`src/rtl/trng_sample_ctrl_if.sv`:
```
// Word output port of the TRNG sampler: producer drives data/valid, consumer drives ready.
// Transfer occurs on any cycle with word_valid && word_ready.
interface trng_sample_ctrl_if #(
  parameter int WORD_WIDTH = 32
) ();
  logic [WORD_WIDTH-1:0] word_data;
  logic                  word_valid;
  logic                  word_ready;

  modport master (
    output word_data,
    output word_valid,
    input  word_ready
  );

  modport slave (
    input  word_data,
    input  word_valid,
    output word_ready
  );
endinterface

```
`src/rtl/trng_sample_ctrl.sv`:
```
// RO entropy sequencer: warm-up, divided sampling into words, repetition-count health lockout.
// Word valid 2 cycles after the last sample; words held stable while ready is low, no sampling meanwhile.
module trng_sample_ctrl #(
  parameter int WORD_WIDTH    = 32,
  parameter int WARMUP_CYCLES = 256,
  parameter int SAMPLE_DIV    = 4,
  parameter int REP_LIMIT     = 32
) (
  input  logic               clock,
  input  logic               reset,
  input  logic               start,
  input  logic               stop,
  input  logic               raw_bit,
  output logic               ro_enable,
  output logic               busy,
  output logic               health_fail,
  trng_sample_ctrl_if.master word_if
);

  localparam int WCW = $clog2(WARMUP_CYCLES + 1);
  localparam int DVW = $clog2(SAMPLE_DIV + 1);
  localparam int BCW = $clog2(WORD_WIDTH + 1);
  localparam int RCW = $clog2(REP_LIMIT + 1);

  localparam logic [WCW-1:0] WARM_LAST = WCW'(WARMUP_CYCLES - 1);
  localparam logic [DVW-1:0] DIV_LAST  = DVW'(SAMPLE_DIV - 1);
  localparam logic [BCW-1:0] BIT_LAST  = BCW'(WORD_WIDTH - 1);
  localparam logic [RCW-1:0] REP_MAX   = RCW'(REP_LIMIT);

  typedef enum logic [2:0] {
    S_IDLE,
    S_WARMUP,
    S_COLLECT,
    S_HOLD,
    S_FAIL
  } state_t;

  state_t         state, state_next;
  logic [WCW-1:0] warm_cnt;
  logic [DVW-1:0] div_cnt;
  logic [BCW-1:0] bit_cnt;
  logic [RCW-1:0] rep_cnt, rep_next;
  logic           prev_bit;
  logic           sample_now;
  logic           rep_trip;
  logic           handshake;

  assign sample_now = (state == S_COLLECT) && (div_cnt == DIV_LAST);
  assign handshake  = (state == S_HOLD) && word_if.word_valid && word_if.word_ready;
  assign rep_trip   = sample_now && (rep_next == REP_MAX);

  // rep_cnt == 0 marks the first sample after warm-up, which always starts a new run.
  always_comb begin
    rep_next = rep_cnt;
    if ((rep_cnt == '0) || (raw_bit != prev_bit)) begin
      rep_next = RCW'(1);
    end else if (rep_cnt != REP_MAX) begin
      rep_next = rep_cnt + RCW'(1);
    end
  end

  always_comb begin
    state_next = state;
    case (state)
      S_IDLE: begin
        if (start && !stop) state_next = S_WARMUP;
      end
      S_WARMUP: begin
        if (stop)                         state_next = S_IDLE;
        else if (warm_cnt == WARM_LAST)   state_next = S_COLLECT;
      end
      S_COLLECT: begin
        // A failing sample locks out even if stop arrives in the same cycle.
        if (rep_trip)                              state_next = S_FAIL;
        else if (stop)                             state_next = S_IDLE;
        else if (sample_now && bit_cnt == BIT_LAST) state_next = S_HOLD;
      end
      S_HOLD: begin
        if (stop)           state_next = S_IDLE;
        else if (handshake) state_next = S_COLLECT;
      end
      S_FAIL: begin
        state_next = S_FAIL;
      end
      default: begin
        state_next = S_IDLE;
      end
    endcase
  end

  always_ff @(posedge clock) begin
    if (reset) begin
      state              <= S_IDLE;
      ro_enable          <= 1'b0;
      busy               <= 1'b0;
      health_fail        <= 1'b0;
      word_if.word_valid <= 1'b0;
      word_if.word_data  <= '0;
      warm_cnt           <= '0;
      div_cnt            <= '0;
      bit_cnt            <= '0;
      rep_cnt            <= '0;
      prev_bit           <= 1'b0;
    end else begin
      state       <= state_next;
      ro_enable   <= (state_next == S_WARMUP) || (state_next == S_COLLECT) || (state_next == S_HOLD);
      busy        <= (state_next == S_WARMUP) || (state_next == S_COLLECT) || (state_next == S_HOLD);
      health_fail <= health_fail || (state_next == S_FAIL);
      // Valid rises one cycle after HOLD entry: W*DIV+2 cycles per word with ready held high.
      word_if.word_valid <= (state == S_HOLD) && (state_next == S_HOLD);

      warm_cnt <= (state == S_WARMUP) ? warm_cnt + WCW'(1) : '0;

      if (state == S_COLLECT) begin
        div_cnt <= (div_cnt == DIV_LAST) ? '0 : div_cnt + DVW'(1);
      end else begin
        div_cnt <= '0;
      end

      if (sample_now) begin
        bit_cnt           <= (bit_cnt == BIT_LAST) ? '0 : bit_cnt + BCW'(1);
        word_if.word_data <= {word_if.word_data[WORD_WIDTH-2:0], raw_bit};
        prev_bit          <= raw_bit;
        rep_cnt           <= rep_next;
      end else begin
        if (state != S_COLLECT) bit_cnt <= '0;
        if (state == S_WARMUP)  rep_cnt <= '0;
      end
    end
  end

endmodule

```
`src/flat_wrapper.sv`:
```
// flat-port wrapper written by rule: the top's interface ports become plain ports
module trng_sample_ctrl_flat 
#(
  parameter int WORD_WIDTH    = 32,
  parameter int WARMUP_CYCLES = 256,
  parameter int SAMPLE_DIV    = 4,
  parameter int REP_LIMIT     = 32
)
  (clock, reset, start, stop, raw_bit, ro_enable, busy, health_fail, word_if_word_data, word_if_word_valid, word_if_word_ready);
  trng_sample_ctrl_if #(.WORD_WIDTH(WORD_WIDTH)) word_if_i ();
  input  logic clock;
  input  logic reset;
  input  logic start;
  input  logic stop;
  input  logic raw_bit;
  output logic ro_enable;
  output logic busy;
  output logic health_fail;
  output wire logic [$bits(word_if_i.word_data)-1:0] word_if_word_data;
  output wire logic [$bits(word_if_i.word_valid)-1:0] word_if_word_valid;
  input wire logic [$bits(word_if_i.word_ready)-1:0] word_if_word_ready;
  assign word_if_word_data = word_if_i.word_data;
  assign word_if_word_valid = word_if_i.word_valid;
  assign word_if_i.word_ready = word_if_word_ready;
  trng_sample_ctrl #(.WORD_WIDTH(WORD_WIDTH), .WARMUP_CYCLES(WARMUP_CYCLES), .SAMPLE_DIV(SAMPLE_DIV), .REP_LIMIT(REP_LIMIT)) u_core (.clock(clock), .reset(reset), .start(start), .stop(stop), .raw_bit(raw_bit), .ro_enable(ro_enable), .busy(busy), .health_fail(health_fail), .word_if(word_if_i));
endmodule
```
`config.mk`:
```
export PLATFORM = ihp-sg13g2
export DESIGN_NAME = trng_sample_ctrl_flat
export DESIGN_NICKNAME = d
export VERILOG_FILES = /design/src/rtl/trng_sample_ctrl_if.sv /design/src/rtl/trng_sample_ctrl.sv /design/src/flat_wrapper.sv
export SDC_FILE = /design/constraint.sdc
export NUM_CORES = 1
export LEC_CHECK = 0
export ABC_AREA = 0
export BUFFER_PORTS_ARGS = -buffer_cell sg13g2_buf_4
export CORE_MARGIN = 35
export CORE_UTILIZATION = 45
export CTS_BUF_LIST = sg13g2_buf_4
export DETAILED_ROUTE_END_ITERATION = 6
export PLACE_DENSITY = 0.67
export SLEW_MARGIN = 5
export SYNTH_ARGS = -nofsm -noshare
export SYNTH_HDL_FRONTEND = slang
export SYNTH_SLANG_ARGS = --single-unit
```
`constraint.sdc`:
```
create_clock -name clock -period 1.2 [get_ports clock]
set_input_delay 0.12 -clock clock [delete_from_list [all_inputs] [get_ports clock]]
set_output_delay 0.12 -clock clock [all_outputs]
set_load 0.01 [all_outputs]
```
# Word level (Yosys, flattened, before mapping)
# Index checks and enable logic that the tools add are counted.
# Widths: inputs -> output; s select.
# totals
reg_bits	63
out_inout_bits	36
# classes
addsub	4
n_eq_ne	15
muxes	16
bitwise_logic	2
reduce_logical	18
# ops
op	n
$mux 6	7
$mux 3	8
$eq 3x2->1 const B	5
$pmux 3 s5	1
$add 6x1->6 const B	2
$add 9x1->9 const B	1
$eq 9x8->1 const B	1
$logic_and 1x1->1	7
$eq 3x1->1 const B	2
$eq 3x3->1 const B	2
$eq 6x5->1 const B	1
$eq 6x6->1 const B	1
$logic_not 6->1	1
$ne 6x6->1 const B	1
$logic_or 1x1->1	4
$reduce_bool 2->1	2
$add 3x1->3 const B	1
$logic_not 3->1	1
$ne 3x2->1 const B	1
$reduce_or 3->1	1
$not 1->1	2
$reduce_or 2->1	1
$logic_not 1->1	1
$ne 1x1->1	1

# Depth between registers and ports, before layout
# Gate-level depths: netlist of the first run.
# depth
word_depth	10
depth_mapped	7
mapped_depth_nobuf	5

# Worst setup path before layout of the first run
# Ideal clock, no wire load.
# synth_path
kind	register to register
startpoint	register u_core.div_cnt[0]
endpoint	register u_core.ro_enable
setup_time_ps	119
t_arrival_ps	949
t_required_ps	1081
path_slack_ps	132
path_stages_with_launch	7
path_buffers	1
synth_period_minus_slack_ps	1068
cell_sequence	dfrbpq_1 nand3b_1 buf_4 or4_1 o21ai_1 nand3_1 a21o_1
# synth_between
elab_chain_cells	10
elab_cells_between_ends	13
classes_between	eq/ne: 4; mux: 4; reduce/logical: 5
# synth_rtl
item	line	source
start: declaration	trng_sample_ctrl.sv:40	logic [DVW-1:0] div_cnt;
start signal: assignment	trng_sample_ctrl.sv:115	div_cnt <= (div_cnt == DIV_LAST) ? '0 : div_cnt + DVW'(1);
$eq 3x2->1 *	trng_sample_ctrl.sv:48	assign sample_now = (state == S_COLLECT) && (div_cnt == DIV_LAST);
$logic_and 1x1->1 *	trng_sample_ctrl.sv:48	
$logic_and 1x1->1	trng_sample_ctrl.sv:76	else if (sample_now && bit_cnt == BIT_LAST) state_next = S_HOLD;
$mux 3	trng_sample_ctrl.sv:76	
$mux 3	trng_sample_ctrl.sv:75	else if (stop) state_next = S_IDLE;
$mux 3 *	trng_sample_ctrl.sv:74	if (rep_trip) state_next = S_FAIL;
$pmux 3 s5 *	trng_sample_ctrl.sv:64	case (state)
$eq 3x1->1 / $eq 3x2->1 (equally long branches)	trng_sample_ctrl.sv:106	ro_enable <= (state_next == S_WARMUP) || (state_next == S_COLLECT) || (state_next == S_HOLD);
$logic_or 1x1->1	trng_sample_ctrl.sv:106	
$logic_or 1x1->1 *	trng_sample_ctrl.sv:106	
end signal: assignment	trng_sample_ctrl.sv:106	
end: declaration	trng_sample_ctrl.sv:14	output logic ro_enable,
# Every way passes the cells marked *; elsewhere a longest branch is shown, timed or not.
# A chain may end at the register's enable or synchronous reset.

# Worst setup path in the final report of the first run
# layout_path
startpoint	register u_core.div_cnt[0]
endpoint	register u_core.rep_cnt[4]
# layout_between
elab_chain_cells	3
elab_cells_between_ends	4
classes_between	eq/ne: 1; mux: 1; reduce/logical: 2
# layout_rtl
item	line	source
$eq 3x2->1 *	trng_sample_ctrl.sv:48	
$logic_and 1x1->1 *	trng_sample_ctrl.sv:48	
$mux 6 / $reduce_bool 2->1 (equally long branches)	n/a	
end signal: assignment	trng_sample_ctrl.sv:124	rep_cnt <= rep_next;
end: declaration	trng_sample_ctrl.sv:42	logic [RCW-1:0] rep_cnt, rep_next;
# Marked as above.

==> results.toml, run 1 <==
[setup_path]
rr_worst_depth = 6
r2r-start = "u_core.div_cnt[0]"
critPathArrivalTime_ns = 1.31
critPathKind = "flip-flop to flip-flop"
crit_path_max_fanout = 6
r2r_setup_slack_ns = 0.05
crit_path_end_kind = "flip-flop"
start_kind = "flip-flop"
r2r-end = "u_core.rep_cnt[4]"
cp.required_ns = 1.36

[placement]
port_buffers = 41
gp_congestion = 0.473
place_area_mm2 = 0.00631
dp_hpwl_um = 7180

[cells_and_area]
syn_to_final_growth_pct = 30.2
antenna_cells = 0
fin_area_mm2 = 0.00668
postLayoutCoreUtil = 0.614
nNetsFinal = 448
drive_gt1_frac = 0.176

[synth]
synth_ff_type = "dfrbpq_1"
synth.distinct_cells = 27
yosys.area.top_type = "dfrbpq_1"
netlist_instances = 303
netlist_area_mm2 = 0.00513
yosys-top-cells-area = "dfrbpq_1, nand2_1, a21oi_1, nor2_1, xor2_1"
synth_seq_cells = 62
synth_top_area_frac = 0.592
synth_commonest_cells = "nand2_1, dfrbpq_1, a21oi_1"
syn-mean-instance-area_um2 = 16.9
synth_most_common_cell = "nand2_1"
ys_seq_area_frac = 0.592
yosys_warnings = 1

[hold_path]
worstHoldStart = "raw_bit"
min_path_cells = 3
hold_class = "input pin to flip-flop"
hold_end = "u_core.word_if.word_data[0]"

[timing]
slew_violations = 0
setup_violations = 0
drv_fanout = 1
post-route-min-period_ns = 1.15
slew_headroom = 0.886
final_hold_viol_count = 0
max_freq_mhz = 869
period_share = 0.958
rsz0062_at_grt = "yes"
skew_ns = 0.00573
worst_pin_slew_ns = 0.285

[flow_run]
cap_violations = 0

[cts]
clk_latency_ns = 0.28
clockRootBuffer = "buf_4"
cts.htree.levels = 4
cts_tree = "built"
cts_buffers = 17
clk_path_buf_depth = 2
clock_sinks = 62
clk_pin_slew_ns = 0.04

[floorplanning]
fp.dieW_um = 177
start_util = 0.472
die_h_um = 177
tap_cells = 0
core_area_mm2 = 0.0109
die_area_mm2 = 0.0312
io_pins = 42
fp-row-count = 27

[pwr]
p_leak_uw = 0.291
vdd_drop_max_v = 0.00671
total_power_uw = 3850
p_per_area_mw_per_mm2 = 577

[global_route]
grt-ovfl-total = 0
grt_pass1_vias = 2281
grt_pass1_wl_um = 14700
grt_usage = 0.0417
grt_max_degree = 17
antenna_found_initial = 0

[status]
status = "finished, violations left"
failed_checks = "max-fanout violations"

[detailed_routing]
wirelength_um = 9220
drc = 0
firstDrtPassIters = 4
via_count = 2279
drtAntennaViolNets = 0
avgRoutedWirePerCell_um = 20.9
drtIter0Drc = 78
vias_per_cell = 5.16
[worst max-delay path by stage]
stage / startpoint / end / slack (ns) / depth (start not counted)
final: u_core.div_cnt[0] / u_core.rep_cnt[4] / 0.05 / 6
after global placement: u_core.div_cnt[0] / u_core.word_if.word_data[1] / 0.11 / 6
after global routing: u_core.div_cnt[0] / u_core.rep_cnt[4] / -0.03 / 6
after CTS: u_core.div_cnt[0] / u_core.word_if.word_data[9] / 0.03 / 7
after detailed placement: u_core.div_cnt[0] / u_core.word_if.word_data[9] / 0.05 / 7
after floorplan: u_core.div_cnt[0] / u_core.ro_enable / 0.13 / 6
[metrics by stage]
stage | setup TNS (ns) | hold slack [ns] | cells | worst slack (ns)
2_1_floorplan | 0 | 0.226 | 364 | 0.132
3_3_place_gp | 0 | 0.260 | 420 | 0.110
4_1_cts | 0 | 0.0226 | 440 | 0.0343
3_5_place_dp | 0 | 0.271 | 420 | 0.0550
5_1_grt | -0.0746 | 0.0158 | 442 | -0.0260
6_report | 0 | 0.0317 | 442 | 0.0498
[report_power, final]
part	switching, µW	internal, µW
Clock	466	518
Combinational	48.9	22.6
Sequential	0.878	2790
[what timing repair did]
action	4_1_cts	5_1_grt
hold buffers	1	0
setup buffers	0	3
endpoints found under the setup margin	0	31
endpoints found under the hold margin	1	0
gates resized for setup	0	14
[worst max-delay path: stages, from the launching register on]
cell and delay [ns]:
dfrbpq_2 0.20, nand3b_1 0.14, buf_2 0.13, nor3_2 0.15
nor2_1 0.17, nor3_1 0.16, nor3_2 0.07
[area by class of cell]
cell class	count	area, µm²
Fill cell	589	4200
Inverter	6	32.7
Timing Repair Buffer	74	922
Tie cell	62	450
Clock inverter	2	10.9
Multi-Input combinational cell	219	1970
Sequential cell	62	3040
Clock buffer	17	247
[layout by cell type, fill, tap and decap left out]
cell,instances
nand2b_2,1
nor4_2,1
nand2_2,1
nand3_1,7
xnor2_1,7
nor2_1,28
buf_2,3
nand2_1,75
dfrbpq_1,60
xor2_1,8
and4_2,1
buf_4,59
a22oi_1,2
dlygate4sd3_1,1
inv_1,8
nor2_2,2
and2_1,4
or2_1,2
a21oi_2,1
nand4_1,5
nand2b_1,5
o21ai_1,7
a21oi_1,43
nor4_1,1
buf_8,4
nor2b_1,5
or3_2,1
nand3b_1,1
tiehi,62
dfrbpq_2,2
nor3_2,2
nor3_1,5
buf_1,24
and4_1,1
or4_1,1
a21o_1,2
[metal layers]
layer | part of all wire | vias up | wire length [µm] | GRT usage
Metal1 | - | 1268 | - | -
Metal4 | 0.0068 | 0 | 63 | 0
Metal5 | 0 | - | 0 | 0
Metal2 | 0.58 | 996 | 5310 | 0.107
Metal3 | 0.42 | 15 | 3850 | 0.0640
[flip-flops by register name (all words and copies together) (netlist names)]
signal / cells
u_core.warm_cnt: 9
u_core.div_cnt: 3
u_core.word_if.word_data: 32
u_core.health_fail: 1
u_core.state: 3
u_core.word_if.word_valid: 1
u_core.bit_cnt: 6
u_core.ro_enable: 1
u_core.rep_cnt: 6
[kinds of logic after synthesis]
logic type / share of synthesized area
buffers and inverters: 0.0290
AOI/OAI and AO/OA: 0.0994
other: 0.00141
xor gates and xnor gates: 0.0424
DFF: 0.592
and+or+nand+nor: 0.236
No activity file was read; power rests on OpenSTA's default activity.
==> run 2, diff against run 1 <==
CORE_MARGIN = 20   (was 35)
SKIP_LAST_GASP = 1   (was default)
clock period = 1.3 ns   (was 1.2 ns; I/O delays follow)
==> results.toml, run 2 (synthesis results as in run 1) <==
[global_route]
grt_max_degree = 17
grt_usage = 0.0568
grt-ovfl-total = 0
grt_pass1_vias = 2230
antenna_found_initial = 0
grt_pass1_wl_um = 13700

[timing]
finalSetupTns_ns = 0
slew_headroom = 0.907
setup_violations = 0
final_hold_viol_count = 0
drv_fanout = 1
period_share = 0.899
rsz0062_at_grt = "no"
worst_pin_slew_ns = 0.234
slew_violations = 0
max_freq_mhz = 856
skew_ns = 0.00853
post-route-min-period_ns = 1.17

[detailed_routing]
firstDrtPassIters = 4
drtIter0Drc = 81
avgRoutedWirePerCell_um = 19.5
wirelength_um = 8480
via_count = 2240
drtAntennaViolNets = 0
vias_per_cell = 5.15
drc = 0

[floorplanning]
fp.dieW_um = 147
tap_cells = 0
die_h_um = 147
core_area_mm2 = 0.0109
die_area_mm2 = 0.0215
fp-row-count = 27
start_util = 0.472
io_pins = 42

[status]
failed_checks = "max-fanout violations"
status = "finished, violations left"

[cts]
clock_sinks = 62
postCtsSetupRepairBufs = 0
cts_buffers = 17
cts_tree = "built"
clockRootBuffer = "buf_4"
clk_latency_ns = 0.28
clk_path_buf_depth = 2
clk_pin_slew_ns = 0.04
cts.htree.levels = 4

[setup_path]
cp_num_cells = 7
r2r_setup_slack_ns = 0.13
startpoint = "u_core.div_cnt[0]"
critPathMaxStageDelay_ns = 0.22
worstPathCellList = "nand3b_1 > buf_1 > or4_1 > buf_1 > nor2_2 > a21oi_1 > nor3_1"
critPathArrivalTime_ns = 1.32
cp.required_ns = 1.45
rr_worst_depth = 7
crit_path_max_fanout = 6
cp_num_buf_inv = 2
critPathTopFamily = "simple AND/OR/NAND/NOR gates"
critPathKind = "flip-flop to flip-flop"
cpMostUsedCell = "buf_1"
r2r-start = "u_core.div_cnt[0]"
start_kind = "flip-flop"
cp_slowest_cell = "or4_1"
crit_path_end_kind = "flip-flop"

[cells_and_area]
syn_to_final_growth_pct = 27.2
largest_register_ffs = 32
final_cell_mix = "nand2_1, dfrbpq_1, tiehi"
fin_area_mm2 = 0.00652
nNetsFinal = 441
drive_gt1_frac = 0.143
reg_top3 = "u_core.word_if.word_data: 32 flops, u_core.warm_cnt: 9 flops"
top_register = "u_core.word_if.word_data"
antenna_cells = 0
final_common_cell = "nand2_1"

[placement]
place_area_mm2 = 0.00625
dp_hpwl_um = 6470
gp_congestion = 0.474
port_buffers = 41

[pwr]
vdd_drop_max_v = 0.00507
p_leak_uw = 0.299
p_per_area_mw_per_mm2 = 546

[hold_path]
hold_class = "input pin to flip-flop"
min_path_cells = 3
worstHoldStart = "raw_bit"

[flow_run]
cap_violations = 0
## run 2: cell types whose count changed in the layout (fill, tap and decap cells not counted), moves of 2 or more
cell | before | now
buf_8 | 4 | 1
buf_2 | 3 | 0
dfrbpq_1 | 60 | 62
dfrbpq_2 | 2 | 0
## run 2: metal layers
metal	vias to the layer above	global-route usage	wire [µm]
Metal3	30	0.0812	3350
Metal2	963	0.156	4990
Metal4	0	0	138
Metal5	-	0	0
Metal1	1247	-	-
## run 2: final cells by class
| type | instances | area (µm²) |
|---|---|---|
| Fill cell | 590 | 4350 |
| Sequential cell | 62 | 3040 |
| Multi-Input combinational cell | 219 | 1940 |
| Timing Repair Buffer | 67 | 809 |
| Tie cell | 62 | 450 |
| Clock buffer | 17 | 247 |
| Inverter | 6 | 32.7 |
| Clock inverter | 2 | 10.9 |
## run 2: path summary, 6_finish.rpt
path                                 end
max reg2reg            u_core.rep_cnt[4]
min          u_core.word_if.word_data[0]
min reg2reg            u_core.div_cnt[2]
max                    u_core.rep_cnt[4]
## run 2: power by group
part,internal [µW],total [µW],switching [µW]
sequential,2580,2580,1.72
clock,478,918,439
combinational,20.1,63.4,43.2
total,3080,3560,484
## run 2: metrics by stage
stage / setup slack (ns) / cells / total power [µW] / util / hold slack [ns]
final: 0.132 / 435 / 3560 / 0.600 / 0.0306
after global routing: 0.0357 / 435 / 3670 / 0.600 / 0.0109
after CTS: 0.131 / 435 / 3590 / 0.600 / 0.0235
after detailed placement: 0.140 / 415 / 2670 / 0.575 / 0.267
after global placement: 0.167 / 415 / 2670 / 0.575 / 0.265
after floorplan: 0.232 / 364 / 2650 / - / 0.236
## run 2: worst min-delay path: stages
cell and delay (ns):
buf_4 0.06, nand2_1 0.03, a21oi_1 0.05
## run 2: what timing repair did
item                      in CTS  in global routing
hold endpoints to repair       1                  0
gates resized for setup        0                  0
hold buffers                   1                  0
==> run 3, diff against run 2 <==
--- a/config.mk
+++ b/config.mk
@@ -7,5 +7,5 @@
 export LEC_CHECK = 0
 export ABC_AREA = 0
-export BUFFER_PORTS_ARGS = -buffer_cell sg13g2_buf_4
+export BUFFER_PORTS_ARGS = -buffer_cell sg13g2_buf_2
 export CORE_MARGIN = 20
 export CORE_UTILIZATION = 45
@@ -14,5 +14,5 @@
 export PLACE_DENSITY = 0.67
 export SKIP_LAST_GASP = 1
-export SLEW_MARGIN = 5
+export SLEW_MARGIN = 20
 export SYNTH_ARGS = -nofsm -noshare
 export SYNTH_HDL_FRONTEND = slang
==> constraint.sdc (replaced) <==
create_clock -name clock -period 1.3 [get_ports clock]
set_input_delay 0.26 -clock clock [delete_from_list [all_inputs] [get_ports clock]]
set_output_delay 0.26 -clock clock [all_outputs]
set_load 0.01 [all_outputs]
==> results.toml, run 3 (synthesis results as in run 1) <==
[status]
status = "finished, violations left"
failed_checks = "max-fanout violations"

[timing]
max_freq_mhz = 815
drv_fanout = 1
finalSetupTns_ns = 0
setup_violations = 0
rsz0062_at_grt = "no"
final_hold_viol_count = 0
period_share = 0.944
slew_headroom = 0.896
slew_violations = 0
skew_ns = 0.00587
post-route-min-period_ns = 1.23
worst_pin_slew_ns = 0.260
hold_ws_ns = 0.171

[setup_path]
start_kind = "flip-flop"
rr_worst_depth = 5
cp_num_buf_inv = 0
cp.required_ns = 1.47
critPathKind = "flip-flop to flip-flop"
cp_num_cells = 5
worstPathCellList = "nand3b_1 > or4_1 > o21ai_1 > nand3_1 > a21o_1"
critPathMaxStageDelay_ns = 0.29
r2r-start = "u_core.div_cnt[0]"
crit_path_end_kind = "flip-flop"
cp_slowest_cell = "or4_1"
critPathTopFamily = "simple AND/OR/NAND/NOR gates"
crit_path_max_fanout = 5
critPathArrivalTime_ns = 1.39
r2r_setup_slack_ns = 0.07
r2r-end = "u_core.ro_enable"

[global_route]
grt_pass1_vias = 2243
grt_usage = 0.0549
grt-ovfl-total = 0
grt_max_degree = 17
grt_pass1_wl_um = 13200
antenna_found_initial = 0

[floorplanning]
die_h_um = 147
io_pins = 42
tap_cells = 0
fp.dieW_um = 147
fp-row-count = 27
core_area_mm2 = 0.0109
die_area_mm2 = 0.0215
start_util = 0.472

[pwr]
vdd_drop_max_v = 0.00798
p_sw_frac = 0.137
p_int_uw = 3070
p_leak_uw = 0.313
seqPwrFrac = 0.725
p_per_area_mw_per_mm2 = 569
p_clk_frac = 0.258
total_switching_power_uw = 486
power_frac_comb = 0.016

[detailed_routing]
avgRoutedWirePerCell_um = 19.2
routed-wl-metal3_um = 3380
vias_per_cell = 5.19
drtIter0Drc = 95
via_count = 2243
drc = 0
wl_metal2_um = 4820
drtAntennaViolNets = 0
firstDrtPassIters = 4
dr_wl_metal4_um = 81
wirelength_um = 8280

[cells_and_area]
top_register = "u_core.word_if.word_data"
reg_top3 = "u_core.word_if.word_data: 32 flops, u_core.warm_cnt: 9 flops"
nNetsFinal = 438
antenna_cells = 0
multi_input_area_mm2 = 0.00194
largest_register_ffs = 32
final_common_cell = "nand2_1"
drive_gt1_frac = 0.148
syn_to_final_growth_pct = 22.0
fill_cells = 586
final_cell_mix = "nand2_1, dfrbpq_1, tiehi"
ff_latch_area_mm2 = 0.00304

[cts]
clk_path_buf_depth = 2
clockRootBuffer = "buf_4"
cts_tree = "built"
clk_latency_ns = 0.28
cts_resized = 0
cts_hold_buf = 0
clk_pin_slew_ns = 0.04
cts.htree.levels = 4
clock_sinks = 62
postCtsSetupRepairBufs = 0
cts_buffers = 17

[placement]
port_buffers = 41
gp_congestion = 0.485
dp_hpwl_um = 6370

[flow_run]
cap_violations = 0

[hold_path]
worstHoldStart = "raw_bit"
hold_class = "input pin to flip-flop"
min_path_cells = 3
hold_end = "u_core.word_if.word_data[0]"
run 3: metal layers:
metal | GRT usage | vias to the layer above | part of all wire
Metal3 | 0.0818 | 21 | 0.41
Metal1 | - | 1247 | -
Metal2 | 0.145 | 975 | 0.58
Metal5 | 0 | - | 0
Metal4 | 0.000215 | 0 | 0.0098
run 3: worst max-delay path by stage:
| stage | start | end | slack [ns] |
|---|---|---|---|
| final | u_core.div_cnt[0] | u_core.ro_enable | 0.07 |
| after global placement | u_core.div_cnt[0] | u_core.ro_enable | 0.13 |
| after CTS | u_core.div_cnt[0] | u_core.word_if.word_data[12] | 0.08 |
| after floorplan | u_core.div_cnt[0] | u_core.ro_enable | 0.23 |
| after global routing | u_core.div_cnt[0] | u_core.word_if.word_data[5] | 0.003 |
| after detailed placement | u_core.div_cnt[0] | u_core.word_if.word_data[12] | 0.1 |
run 3: final cells by class:
| cell class | count | share of cell area |
|---|---|---|
| multi-input cells | 219 | 0.309 |
| tie cells | 62 | 0.0719 |
| repair buffers | 64 | 0.0870 |
| flip-flops and latches | 62 | 0.485 |
| clock buffers | 17 | 0.0394 |
| clock inverters | 2 | 0.00174 |
| inverters | 6 | 0.00522 |
run 3: worst reg2reg max path, stage delays in order (launching register included):
cell	delay, ns
dfrbpq_1	0.22
nand3b_1	0.20
or4_1	0.29
o21ai_1	0.15
nand3_1	0.12
a21o_1	0.14
run 3: stage by stage:
step | instances | power [µW] | setup WS (ns) | instance area [µm²] | utilization
detailed placement | 413 | 2670 | 0.0970 | 6000 | 0.552
floorplan | 364 | 2650 | 0.232 | 5570 | -
global placement | 413 | 2670 | 0.130 | 6000 | 0.552
global route | 432 | 3670 | 0.00349 | 6260 | 0.575
finish | 432 | 3560 | 0.0728 | 6260 | 0.575
CTS | 432 | 3580 | 0.0758 | 6260 | 0.575
run 3: power groups by stage:
stage	logic [µW]	registers (µW)	clock network (µW)
final	58.0	2580	920
after global routing	68.1	2580	1020
after CTS	55.4	2580	948
after detailed placement	55.2	2610	0
after global placement	55.1	2610	0
after floorplan	39.9	2610	0
